## src/rtl/rv32_pkg.sv

```systemverilog
// Shared RV32 pipeline definitions.
//   NOP_INSTR           : canonical NOP (addi x0, x0, 0), shown when a stage is empty
//   DEFAULT_INSTRUCTION : default instruction width in bits
//   DEFAULT_ADDRESS     : default PC width in bits
//   if_id_entry_t       : one IF/ID buffer entry {instruction, pc, pre_pc}
package rv32_pkg;

  localparam int DEFAULT_INSTRUCTION = 32;
  localparam int DEFAULT_ADDRESS     = 32;

  localparam logic [31:0] NOP_INSTR = 32'h00000013;

  typedef struct packed {
    logic [DEFAULT_INSTRUCTION-1:0] instruction;
    logic [DEFAULT_ADDRESS-1:0]     pc;
    logic [DEFAULT_ADDRESS-1:0]     pre_pc;
  } if_id_entry_t;

endpackage

```

## src/rtl/if_id_buffer.sv

```systemverilog
// IF/ID pipeline buffer: a 2-entry FIFO between fetch and decode.
//
// Ports
//   clk, rst         : clock, synchronous active-high reset
//   in_valid         : fetch presents {in_instruction, in_pc, in_pre_pc}
//   in_ready         : buffer can accept an entry (registered state only)
//   out_valid        : head entry is valid for decode
//   out_ready        : decode consumes the head this cycle
//   out_instruction,
//   out_pc, out_pre_pc : head entry fields (NOP/0/0 when empty)
//   flush            : discard all buffered entries (redirect)
//   count            : occupancy, 0..2
//
// Handshake: a transfer happens on a rising edge where valid && ready are
// both high; valid never depends on ready, and in_ready depends only on the
// registered occupancy, so neither out_ready nor flush reaches in_ready.
module if_id_buffer
  import rv32_pkg::*;
#(
  parameter int INSTRUCTION = DEFAULT_INSTRUCTION,
  parameter int ADDRESS     = DEFAULT_ADDRESS
) (
  input  logic                   clk,
  input  logic                   rst,
  input  logic                   in_valid,
  input  logic [INSTRUCTION-1:0] in_instruction,
  input  logic [ADDRESS-1:0]     in_pc,
  input  logic [ADDRESS-1:0]     in_pre_pc,
  output logic                   in_ready,
  output logic                   out_valid,
  input  logic                   out_ready,
  output logic [INSTRUCTION-1:0] out_instruction,
  output logic [ADDRESS-1:0]     out_pc,
  output logic [ADDRESS-1:0]     out_pre_pc,
  input  logic                   flush,
  output logic [1:0]             count
);

  localparam logic [INSTRUCTION-1:0] NOP_W = INSTRUCTION'(NOP_INSTR);

  logic [INSTRUCTION-1:0] instr_mem  [2];
  logic [ADDRESS-1:0]     pc_mem     [2];
  logic [ADDRESS-1:0]     pre_pc_mem [2];

  logic       rd_ptr;
  logic       wr_ptr;
  logic [1:0] occ;
  logic       push;
  logic       pop;

  assign in_ready  = (occ != 2'd2);
  assign out_valid = (occ != 2'd0);
  assign count     = occ;

  assign push = in_valid && in_ready;
  assign pop  = out_valid && out_ready;

  // Head is always the read-pointer slot; an empty buffer shows a NOP so
  // decode never sees stale data even if it ignores out_valid.
  always_comb begin
    out_instruction = NOP_W;
    out_pc          = '0;
    out_pre_pc      = '0;
    if (occ != 2'd0) begin
      out_instruction = instr_mem[rd_ptr];
      out_pc          = pc_mem[rd_ptr];
      out_pre_pc      = pre_pc_mem[rd_ptr];
    end
  end

  always_ff @(posedge clk) begin
    if (rst) begin
      occ    <= 2'd0;
      rd_ptr <= 1'b0;
      wr_ptr <= 1'b0;
      for (int i = 0; i < 2; i++) begin
        instr_mem[i]  <= NOP_W;
        pc_mem[i]     <= '0;
        pre_pc_mem[i] <= '0;
      end
    end else if (flush) begin
      // Storage is left as is: with occ == 0 it is never shown.
      occ    <= 2'd0;
      rd_ptr <= 1'b0;
      wr_ptr <= 1'b0;
    end else begin
      if (push) begin
        instr_mem[wr_ptr]  <= in_instruction;
        pc_mem[wr_ptr]     <= in_pc;
        pre_pc_mem[wr_ptr] <= in_pre_pc;
        wr_ptr             <= ~wr_ptr;
      end
      if (pop) begin
        rd_ptr <= ~rd_ptr;
      end
      // push is gated by occ != 2 and pop by occ != 0, so no wrap either way.
      if (push && !pop) begin
        occ <= occ + 2'd1;
      end else if (pop && !push) begin
        occ <= occ - 2'd1;
      end
    end
  end

endmodule

```

## config.mk

```make
export PLATFORM = ihp-sg13g2
export DESIGN_NAME = if_id_buffer
export DESIGN_NICKNAME = d
export VERILOG_FILES = /design/src/rtl/rv32_pkg.sv /design/src/rtl/if_id_buffer.sv
export SDC_FILE = /design/constraint.sdc
export NUM_CORES = 1
export LEC_CHECK = 0
export BUFFER_PORTS_ARGS = -buffer_cell sg13g2_buf_2
export CAP_MARGIN = 5
export CORE_MARGIN = 18
export CORE_UTILIZATION = 50
export DETAILED_ROUTE_END_ITERATION = 7
export PLACE_DENSITY = 0.74
export SLEW_MARGIN = 20
export SYNTH_ARGS = -nofsm -noshare
export SYNTH_HDL_FRONTEND = slang
export SYNTH_SLANG_ARGS = --single-unit
```

## constraint.sdc

```tcl
create_clock -name clk -period 1.5 [get_ports clk]
set_input_delay 0.225 -clock clk [delete_from_list [all_inputs] [get_ports clk]]
set_output_delay 0.225 -clock clk [all_outputs]
set_load 0.02 [all_outputs]
```

==> results of run 1 <==
==> flip-flops by register name, summed over array words and instances (netlist names), named ones only <==
| register | count |
|---|---|
| pre_pc_mem | 64 |
| instr_mem | 64 |
| pc_mem | 64 |
| count | 2 |
| rd_ptr | 1 |
| wr_ptr | 1 |
==> placed cells by master, fill, tap and decap left out <==
| cell | n |
|---|---|
| dlygate4sd3_1 | 13 |
| nand2_1 | 94 |
| xor2_1 | 1 |
| nand4_1 | 2 |
| buf_1 | 66 |
| dfrbpq_2 | 3 |
| buf_4 | 9 |
| nand2_2 | 2 |
| tiehi | 197 |
| nor2b_1 | 186 |
| a21oi_2 | 23 |
| or2_1 | 7 |
| o21ai_1 | 1 |
| inv_1 | 6 |
| a21oi_1 | 74 |
| nand2b_1 | 99 |
| a21o_1 | 2 |
| nor2_2 | 1 |
| nor2_1 | 4 |
| dfrbpq_1 | 194 |
| buf_2 | 227 |
| buf_16 | 18 |
| mux2_1 | 193 |
| and2_1 | 1 |
| nand3_1 | 5 |
| inv_4 | 1 |
| buf_8 | 59 |
| nand3b_1 | 1 |
==> cell type report <==
| type | count | area [sq um] | share of cell area [%] |
|---|---|---|---|
| Clock buffer | 49 | 1500 | 6.20 |
| Tie cell | 197 | 1430 | 5.89 |
| Multi-Input combinational cell | 696 | 8040 | 33.1 |
| Sequential cell | 197 | 9660 | 39.8 |
| Inverter | 2 | 16.3 | 0.0673 |
| Clock inverter | 5 | 27.2 | 0.112 |
| Timing Repair Buffer | 343 | 3590 | 14.8 |
==> metal layers <==
layer | track usage [%] | up-vias
Metal2 | 21.3 | 3274
Metal5 | 0 | -
Metal3 | 14.6 | 39
Metal1 | - | 4211
Metal4 | 0 | 2
==> where the power goes <==
part	switching [uW]	internal, uW
combinational	371	400
clock	1600	3180
sequential	53.5	7310
total	2030	10900
==> metrics by stage <==
stage / utilization (%) / setup WS (ns)
2_1_floorplan: - / 0.365
3_3_place_gp: 60.0 / 0.161
3_5_place_dp: 60.1 / 0.0410
4_1_cts: 64.4 / -0.0333
5_1_grt: 66.5 / -0.0250
6_report: 66.5 / 0.0865
==> what timing repair did <==
action	CTS	global route
hold buffers	0	13
setup endpoints to repair	78	87
hold endpoints to repair	0	15
gates resized for setup	17	78
pin swaps	1	13
setup buffers	0	5
==> cells by family after synthesis <==
group                     count (synthesis)  synth area share (%)
and+or+nand+nor                         402                  18.6
DFF                                     197                  51.7
muxes                                   193                  18.8
AOI/OAI and AO/OA                       100                  4.90
buffers and inverters                    83                  5.97
xor gates and xnor gates                  1                0.0777
other                                     1                0.0389
==> worst max path at each step <==
stage,startpoint,endpoint,slack [ns]
final,flip-flop,out_pre_pc[19],0.09
after global routing,flip-flop,out_pre_pc[19],-0.03
after CTS,count[1],out_pc[19],-0.03
after detailed placement,rst,pre_pc_mem[0][24],0.04
after global placement,rst,pre_pc_mem[0][8],0.16
after floorplan,count[0],instr_mem[0][10],0.37
==> critical path: stages, from the launching register on <==
cell	delay, ns
dfrbpq_2	0.23
buf_8	0.11
buf_8	0.09
buf_2	0.08
nand2b_1	0.10
a21oi_2	0.09
buf_2	0.12
==> impl_metrics.ini, run 1 <==
[outcome]
status = finished with violations
violations = fanout limit

[die]
rows = 50
die_w_um = 229
num_tap_cells = 0
die-area_sq_um = 52600
io_pins = 201
die_h_um = 229
coreArea_sq_um = 36500
start_util_pct = 51.2

[worst_hold_path]
whs_path_depth = 2
worstHoldStart = in_pc[14]
holdPathEnd = pc_mem[0][14]
min_path_type = input port to flip-flop

[global_routing]
grt_max_degree = 17
grt_pass1_vias = 8051
grtUsageTotal_pct = 8.82
grt_overflow = 0
antenna_found_initial = 0
grt_pass1_wl_um = 53800

[cells_and_area]
final_cell_area_sq_um = 24300
final_cells = 1489
final_nets = 1587
fillCellCount = 1754
synthToLayoutAreaGrowth_pct = 29.9
drive_gt1_share_pct = 23.0
antenna_cells = 0

[placed_design]
hpwlAfterDp_um = 27600
post_dp_cell_area_sq_um = 21900
dp.cells = 1418
gp_congestion = 0.536
portBuffers = 200

[detailed_routing]
drt_iter0_drc = 272
drc = 0
ant_nets = 0
vias = 7526
drt-pass1-iter-count = 4
top_layer = Metal5
drt-metal2-wl_um = 19600
wl_metal4_um = 241
via_per_inst = 5.05
wl_metal3_um = 16100
wl_um = 35900
wl_per_cell_um = 24.1

[sta]
drv_fanout = 1
fmax_mhz = 707
final.min_clock_period_ns = 1.41
worst_pin_slew_ns = 0.236
fin_skew_ns = 0.00870
hold_ws_ns = 0.0501
rsz0062_at_grt = yes
timing.setup.tns_ns = 0
relSlewSlack_pct = 90.6
slew_violations = 0
setup_violations = 0
period_share_pct = 94.2
finalHoldViolCount = 0

[setup_path]
crit_required_ns = 1.27
rrSetupSlack_ns = 0.20
critPathLaunchType = flip-flop
timing.rr.end = pre_pc_mem[0][29]
r2r-start = count[0]
reg2reg_depth = 7
cp.arrival_ns = 1.19
path_class = flip-flop to output pin
endpoint_kind = output pin
cp_max_fo = 8

[synth]
synth_seq_cells = 197
avgSynthCellArea_sq_um = 19.1
netlist_area_sq_um = 18700
yosys_most_used_dff = dfrbpq_1
netlist_instances = 977
yosysSeqAreaShare_pct = 51.7
synthDistinctLibCells = 22
ys_top_cells_by_area = dfrbpq_1, mux2_1, nor2b_1
synth_common_cells = dfrbpq_1, mux2_1, nor2b_1
yosysWarnings = 1
yosys.area.top_type = dfrbpq_1
synth_top_area_share_pct = 51.7
synth.most_common_cell = dfrbpq_1

[pwr]
total_power_uw = 12900
powerDensity_nw_per_um2 = 532
leakage_uw = 0.931
peakVddDrop_v = 0.00947

[clocking]
clockBufferDepth = 3
clk_pin_slew_ns = 0.03
numCtsBuffers = 49
cts_root_buf = buf_8
cts_sinks = 197
clock_latency_ns = 0.37
cts_tree = built
htree_levels = 5

[flow_run]
max_cap_viol_count = 0
Power figures use the tool's default switching activity.
==> run 2: changes to the inputs <==
--- a/config.mk
+++ b/config.mk
@@ -11,6 +11,7 @@
 export CORE_UTILIZATION = 50
 export DETAILED_ROUTE_END_ITERATION = 7
 export PLACE_DENSITY = 0.74
+export SETUP_SLACK_MARGIN = 0.5
 export SLEW_MARGIN = 20
 export SYNTH_ARGS = -nofsm -noshare
 export SYNTH_HDL_FRONTEND = slang
==> impl_metrics.ini, run 2 (same netlist as run 1, synthesis figures left out) <==
[outcome]
status = finished with violations
violations = fanout limit

[detailed_routing]
drt-pass1-iter-count = 4
wl_per_cell_um = 25.9
vias = 7849
via_per_inst = 5.19
wl_um = 39200
drt_iter0_drc = 384
ant_nets = 0
drc = 0

[sta]
final.min_clock_period_ns = 1.38
fin_skew_ns = 0.00771
fmax_mhz = 724
slew_violations = 0
finalHoldViolCount = 0
worst_pin_slew_ns = 0.185
period_share_pct = 92.1
drv_fanout = 1
relSlewSlack_pct = 92.6
timing.setup.tns_ns = 0
setup_violations = 0
rsz0062_at_grt = yes

[setup_path]
cp.arrival_ns = 1.16
reg2reg_depth = 9
cp-endpoint = out_pre_pc[5]
cp_max_fo = 8
endpoint_kind = output pin
rrSetupSlack_ns = 0.24
crit_required_ns = 1.27
timing.rr.end = pc_mem[0][7]
path_class = flip-flop to output pin
critPathLaunchType = flip-flop
r2r-start = count[0]

[pwr]
switching_share_pct = 16.0
p_comb_share_pct = 7.6
total_power_uw = 13200
p_seq_share_pct = 56.0
powerDensity_nw_per_um2 = 481
peakVddDrop_v = 0.00488
switchingPower_uw = 2110
p_int_uw = 11100
leakage_uw = 0.868
p_clk_share_pct = 36.5

[cells_and_area]
final_core_util_pct = 75.1
final_nets = 1610
largestRegisters = instr_mem x64, pc_mem x64, pre_pc_mem x64
multiInputGateArea_sq_um = 8270
final_common_cell = tiehi
synthToLayoutAreaGrowth_pct = 46.7
drive_gt1_share_pct = 28.9
final_cell_mix = tiehi, dfrbpq_1, mux2_1
register_area_sq_um = 9660
fillCellCount = 1347
antenna_cells = 0

[die]
die-area_sq_um = 52600
io_pins = 201
coreArea_sq_um = 36500
start_util_pct = 51.2
die_h_um = 229
num_tap_cells = 0
rows = 50
die_w_um = 229

[clocking]
clockBufferDepth = 3
cts_tree = built
clk_pin_slew_ns = 0.03
htree_levels = 5
cts_sinks = 197
cts_root_buf = buf_8
holdBufCountCts = 0
numCtsBuffers = 49
clock_latency_ns = 0.37

[global_routing]
grt_max_degree = 17
grt_pass1_vias = 8231
antenna_found_initial = 0
grtUsageTotal_pct = 9.01
grt_pass1_wl_um = 55300
grt_overflow = 0

[flow_run]
max_cap_viol_count = 0

[placed_design]
gp_congestion = 0.525
portBuffers = 200
hpwlAfterDp_um = 27600

[worst_hold_path]
min_path_type = input port to flip-flop
-- run 2: cell types whose count changed in the layout (fill, tap and decap cells not counted), sizes merged --
cell	before	now
dlygate4sd3	13	0
buf	379	416
-- run 2: timing repair --
item / 4_1_cts / 5_1_grt
gates resized for setup: 194 / 223
setup buffers: 7 / 37
pin swaps: 52 / 29
setup endpoints to repair: 288 / 292
gates cloned: 0 / 0
-- run 2: power by group through the flow --
| stage | sequential, uW | combinational [uW] | clock, uW |
|---|---|---|---|
| detailed placement | 7430 | 695 | 0 |
| global placement | 7430 | 686 | 0 |
| floorplan | 7410 | 479 | 0 |
| global route | 7380 | 1070 | 5070 |
| CTS | 7370 | 792 | 4840 |
| finish | 7370 | 995 | 4800 |
-- run 2: area by class of cell --
class                   count  area share, %
inverters                   2         0.0861
repair buffers            366           23.6
multi-input cells         696           30.2
tie cells                 197           5.22
clock inverters             5         0.0993
clock buffers              50           5.52
flip-flops and latches    197           35.2
-- run 2: worst min-delay path by stage --
stage                        from                end  slack (ns)  cells past startpoint
2_1_floorplan              rd_ptr          flip-flop        0.33                      2
3_3_place_gp             count[1]           count[1]        0.33                      2
3_5_place_dp               rd_ptr             rd_ptr        0.34                      2
4_1_cts                 in_pc[11]      pc_mem[1][11]        0.03                      2
5_1_grt        in_instruction[18]   instr_mem[1][18]        0.01                      2
6_report            in_pre_pc[26]  pre_pc_mem[1][26]        0.05                      2
-- run 2: through the flow --
step	cell area [sq um]	hold WS, ns	worst slack (ns)	instances
floorplan	20100	0.325	0.434	1173
global placement	21800	0.332	0.213	1414
finish	27400	0.0517	0.118	1513
detailed placement	21800	0.344	0.171	1414
CTS	25000	0.0251	0.0952	1476
global route	27400	0.0116	0.0311	1513
-- run 2: layer usage --
layer | vias to the layer above | part of all wire, % | wire (um) | track usage (%)
Metal5 | - | 0 | 0 | 0
Metal1 | 4261 | - | - | -
Metal2 | 3522 | 58 | 22700 | 22.8
Metal3 | 66 | 41 | 16100 | 14.1
Metal4 | 0 | 1.1 | 430 | 0.0166
-- run 2: critical path, stage by stage (launching register included) --
cell and delay [ns]:
dfrbpq_2 0.20, buf_8 0.10, buf_4 0.10, buf_8 0.08, nand2b_1 0.10, a21oi_2 0.09
buf_2 0.11
==> run 3: changes to the inputs <==
==> constraint.sdc (replaced) <==
create_clock -name clk -period 1.5 [get_ports clk]
set_input_delay 0.15 -clock clk [delete_from_list [all_inputs] [get_ports clk]]
set_output_delay 0.15 -clock clk [all_outputs]
set_load 0.02 [all_outputs]
==> impl_metrics.ini, run 3 (same netlist as run 1, synthesis figures left out) <==
[setup_path]
critPathLaunchType = flip-flop
crit_chain = buf_16 > buf_16 > buf_16 > buf_16 > nand2b_1 > a21oi_2 > buf_8
crit_required_ns = 1.35
critical-path-max-stage-delay_ns = 0.22
crit_top_cell = buf_16
cp_max_fo = 7
cp.arrival_ns = 1.29
endpoint_kind = output pin
cpMaxStageDelayCell = dfrbpq_2
path_class = flip-flop to output pin

[cells_and_area]
largestRegisters = instr_mem x64, pc_mem x64, pre_pc_mem x64
fillCellCount = 1209
final_common_cell = tiehi
antenna_cells = 0
final_cell_area_sq_um = 29100
synthToLayoutAreaGrowth_pct = 55.8
final_cell_mix = tiehi, dfrbpq_1, mux2_1
drive_gt1_share_pct = 27.9
final_nets = 1716

[sta]
worst_pin_slew_ns = 0.199
setup_violations = 0
fin_skew_ns = 0.00483
slew_violations = 0
rsz0062_at_grt = yes
relSlewSlack_pct = 92.1
period_share_pct = 96.0
finalHoldViolCount = 0
timing.setup.tns_ns = 0
layout_setup_ws_ns = 0.0594
hold_ws_ns = 0.0365
final.min_clock_period_ns = 1.44
drv_fanout = 1
fmax_mhz = 694

[placed_design]
gp_congestion = 0.522
portBuffers = 200
hpwlAfterDp_um = 28300
post_dp_cell_area_sq_um = 21900
post-place-ws_ns = -0.0359

[die]
start_util_pct = 51.2
num_tap_cells = 0
die_w_um = 229
io_pins = 201
rows = 50
coreArea_sq_um = 36500
die-area_sq_um = 52600
die_h_um = 229

[global_routing]
grtUsageTotal_pct = 10.4
grt_max_degree = 17
grt_overflow = 0
grt_pass1_vias = 8928
grt_pass1_wl_um = 63500
antenna_found_initial = 0

[clocking]
clockBufferDepth = 3
clock_latency_ns = 0.37
clk_pin_slew_ns = 0.03
htree_levels = 5
cts_root_buf = buf_8
numCtsBuffers = 49
cts_sinks = 197
cts_tree = built

[detailed_routing]
ant_nets = 0
drt-pass1-iter-count = 5
wl_per_cell_um = 28.2
vias = 8712
drt_iter0_drc = 467
wl_um = 45700
via_per_inst = 5.38
drc = 0

[pwr]
total_power_uw = 13400
peakVddDrop_v = 0.0135
leakage_uw = 0.805
powerDensity_nw_per_um2 = 460

[worst_hold_path]
min_path_type = input port to flip-flop

[outcome]
violations = fanout limit
status = finished with violations

[flow_run]
max_cap_viol_count = 0
[run 3: changes by cell type in the layout (fill, tap and decap cells not counted), moves of 6 or more]
cell	before	now
buf_16	63	57
buf_2	151	144
nand2_2	4	11
buf_1	52	69
nand2_1	92	85
a21oi_2	63	77
a21oi_1	34	20
buf_4	17	9
buf_8	133	146
dlygate4sd3_1	0	97
[run 3: routing by layer]
| layer | wire, um | GRT usage [%] | share of wire [%] | up-vias |
|---|---|---|---|---|
| Metal1 | - | - | - | 4479 |
| Metal2 | 26700 | 27.6 | 58 | 4019 |
| Metal3 | 17400 | 15.2 | 38 | 214 |
| Metal4 | 1550 | 0.150 | 3.4 | 0 |
| Metal5 | 0 | 0 | 0 | - |
[run 3: path summary, 6_finish.rpt]
path / start / to / slack, ns / depth (start not counted)
setup / recovery: flip-flop / out_pc[27] / 0.06 / 7
hold / removal: out_ready / count[1] / 0.04 / 3
setup reg to reg: count[0] / pc_mem[0][24] / 0.27 / 9
hold reg to reg: rd_ptr / rd_ptr / 0.36 / 2
[run 3: worst max-delay path: cells and delay by family (launching register included)]
family | cells | cell delay [ns]
AO/OA/AOI/OAI | 1 | 0.12
flip-flops | 1 | 0.22
buffers and inverters | 5 | 0.45
AND/OR/NAND/NOR | 1 | 0.13
[run 3: power breakdown]
group	internal, uW	total (uW)	switching (uW)
Clock	3180	4840	1650
Sequential	7310	7380	63.2
Combinational	678	1160	483
[run 3: repair_timing]
action | in CTS | in global routing
gates resized for setup | 248 | 171
setup endpoints to repair | 288 | 289
setup buffers | 17 | 25
hold buffers | 97 | 0
endpoints found under the hold margin | 193 | 0
pin swaps | 69 | 39
[run 3: per-stage QoR]
| step | util, % | instances |
|---|---|---|
| 2_1_floorplan | - | 1173 |
| 3_3_place_gp | 60.0 | 1425 |
| 3_5_place_dp | 60.0 | 1425 |
| 4_1_cts | 74.7 | 1594 |
| 5_1_grt | 79.8 | 1619 |
| 6_report | 79.8 | 1619 |
[run 3: layout make-up]
class	count	area (sq um)	area share, %
Clock inverter	5	27.2	0.0936
Clock buffer	50	1510	5.20
Timing Repair Buffer	472	8040	27.6
Multi-Input combinational cell	696	8380	28.8
Tie cell	197	1430	4.92
Inverter	2	39.9	0.137
Sequential cell	197	9660	33.2
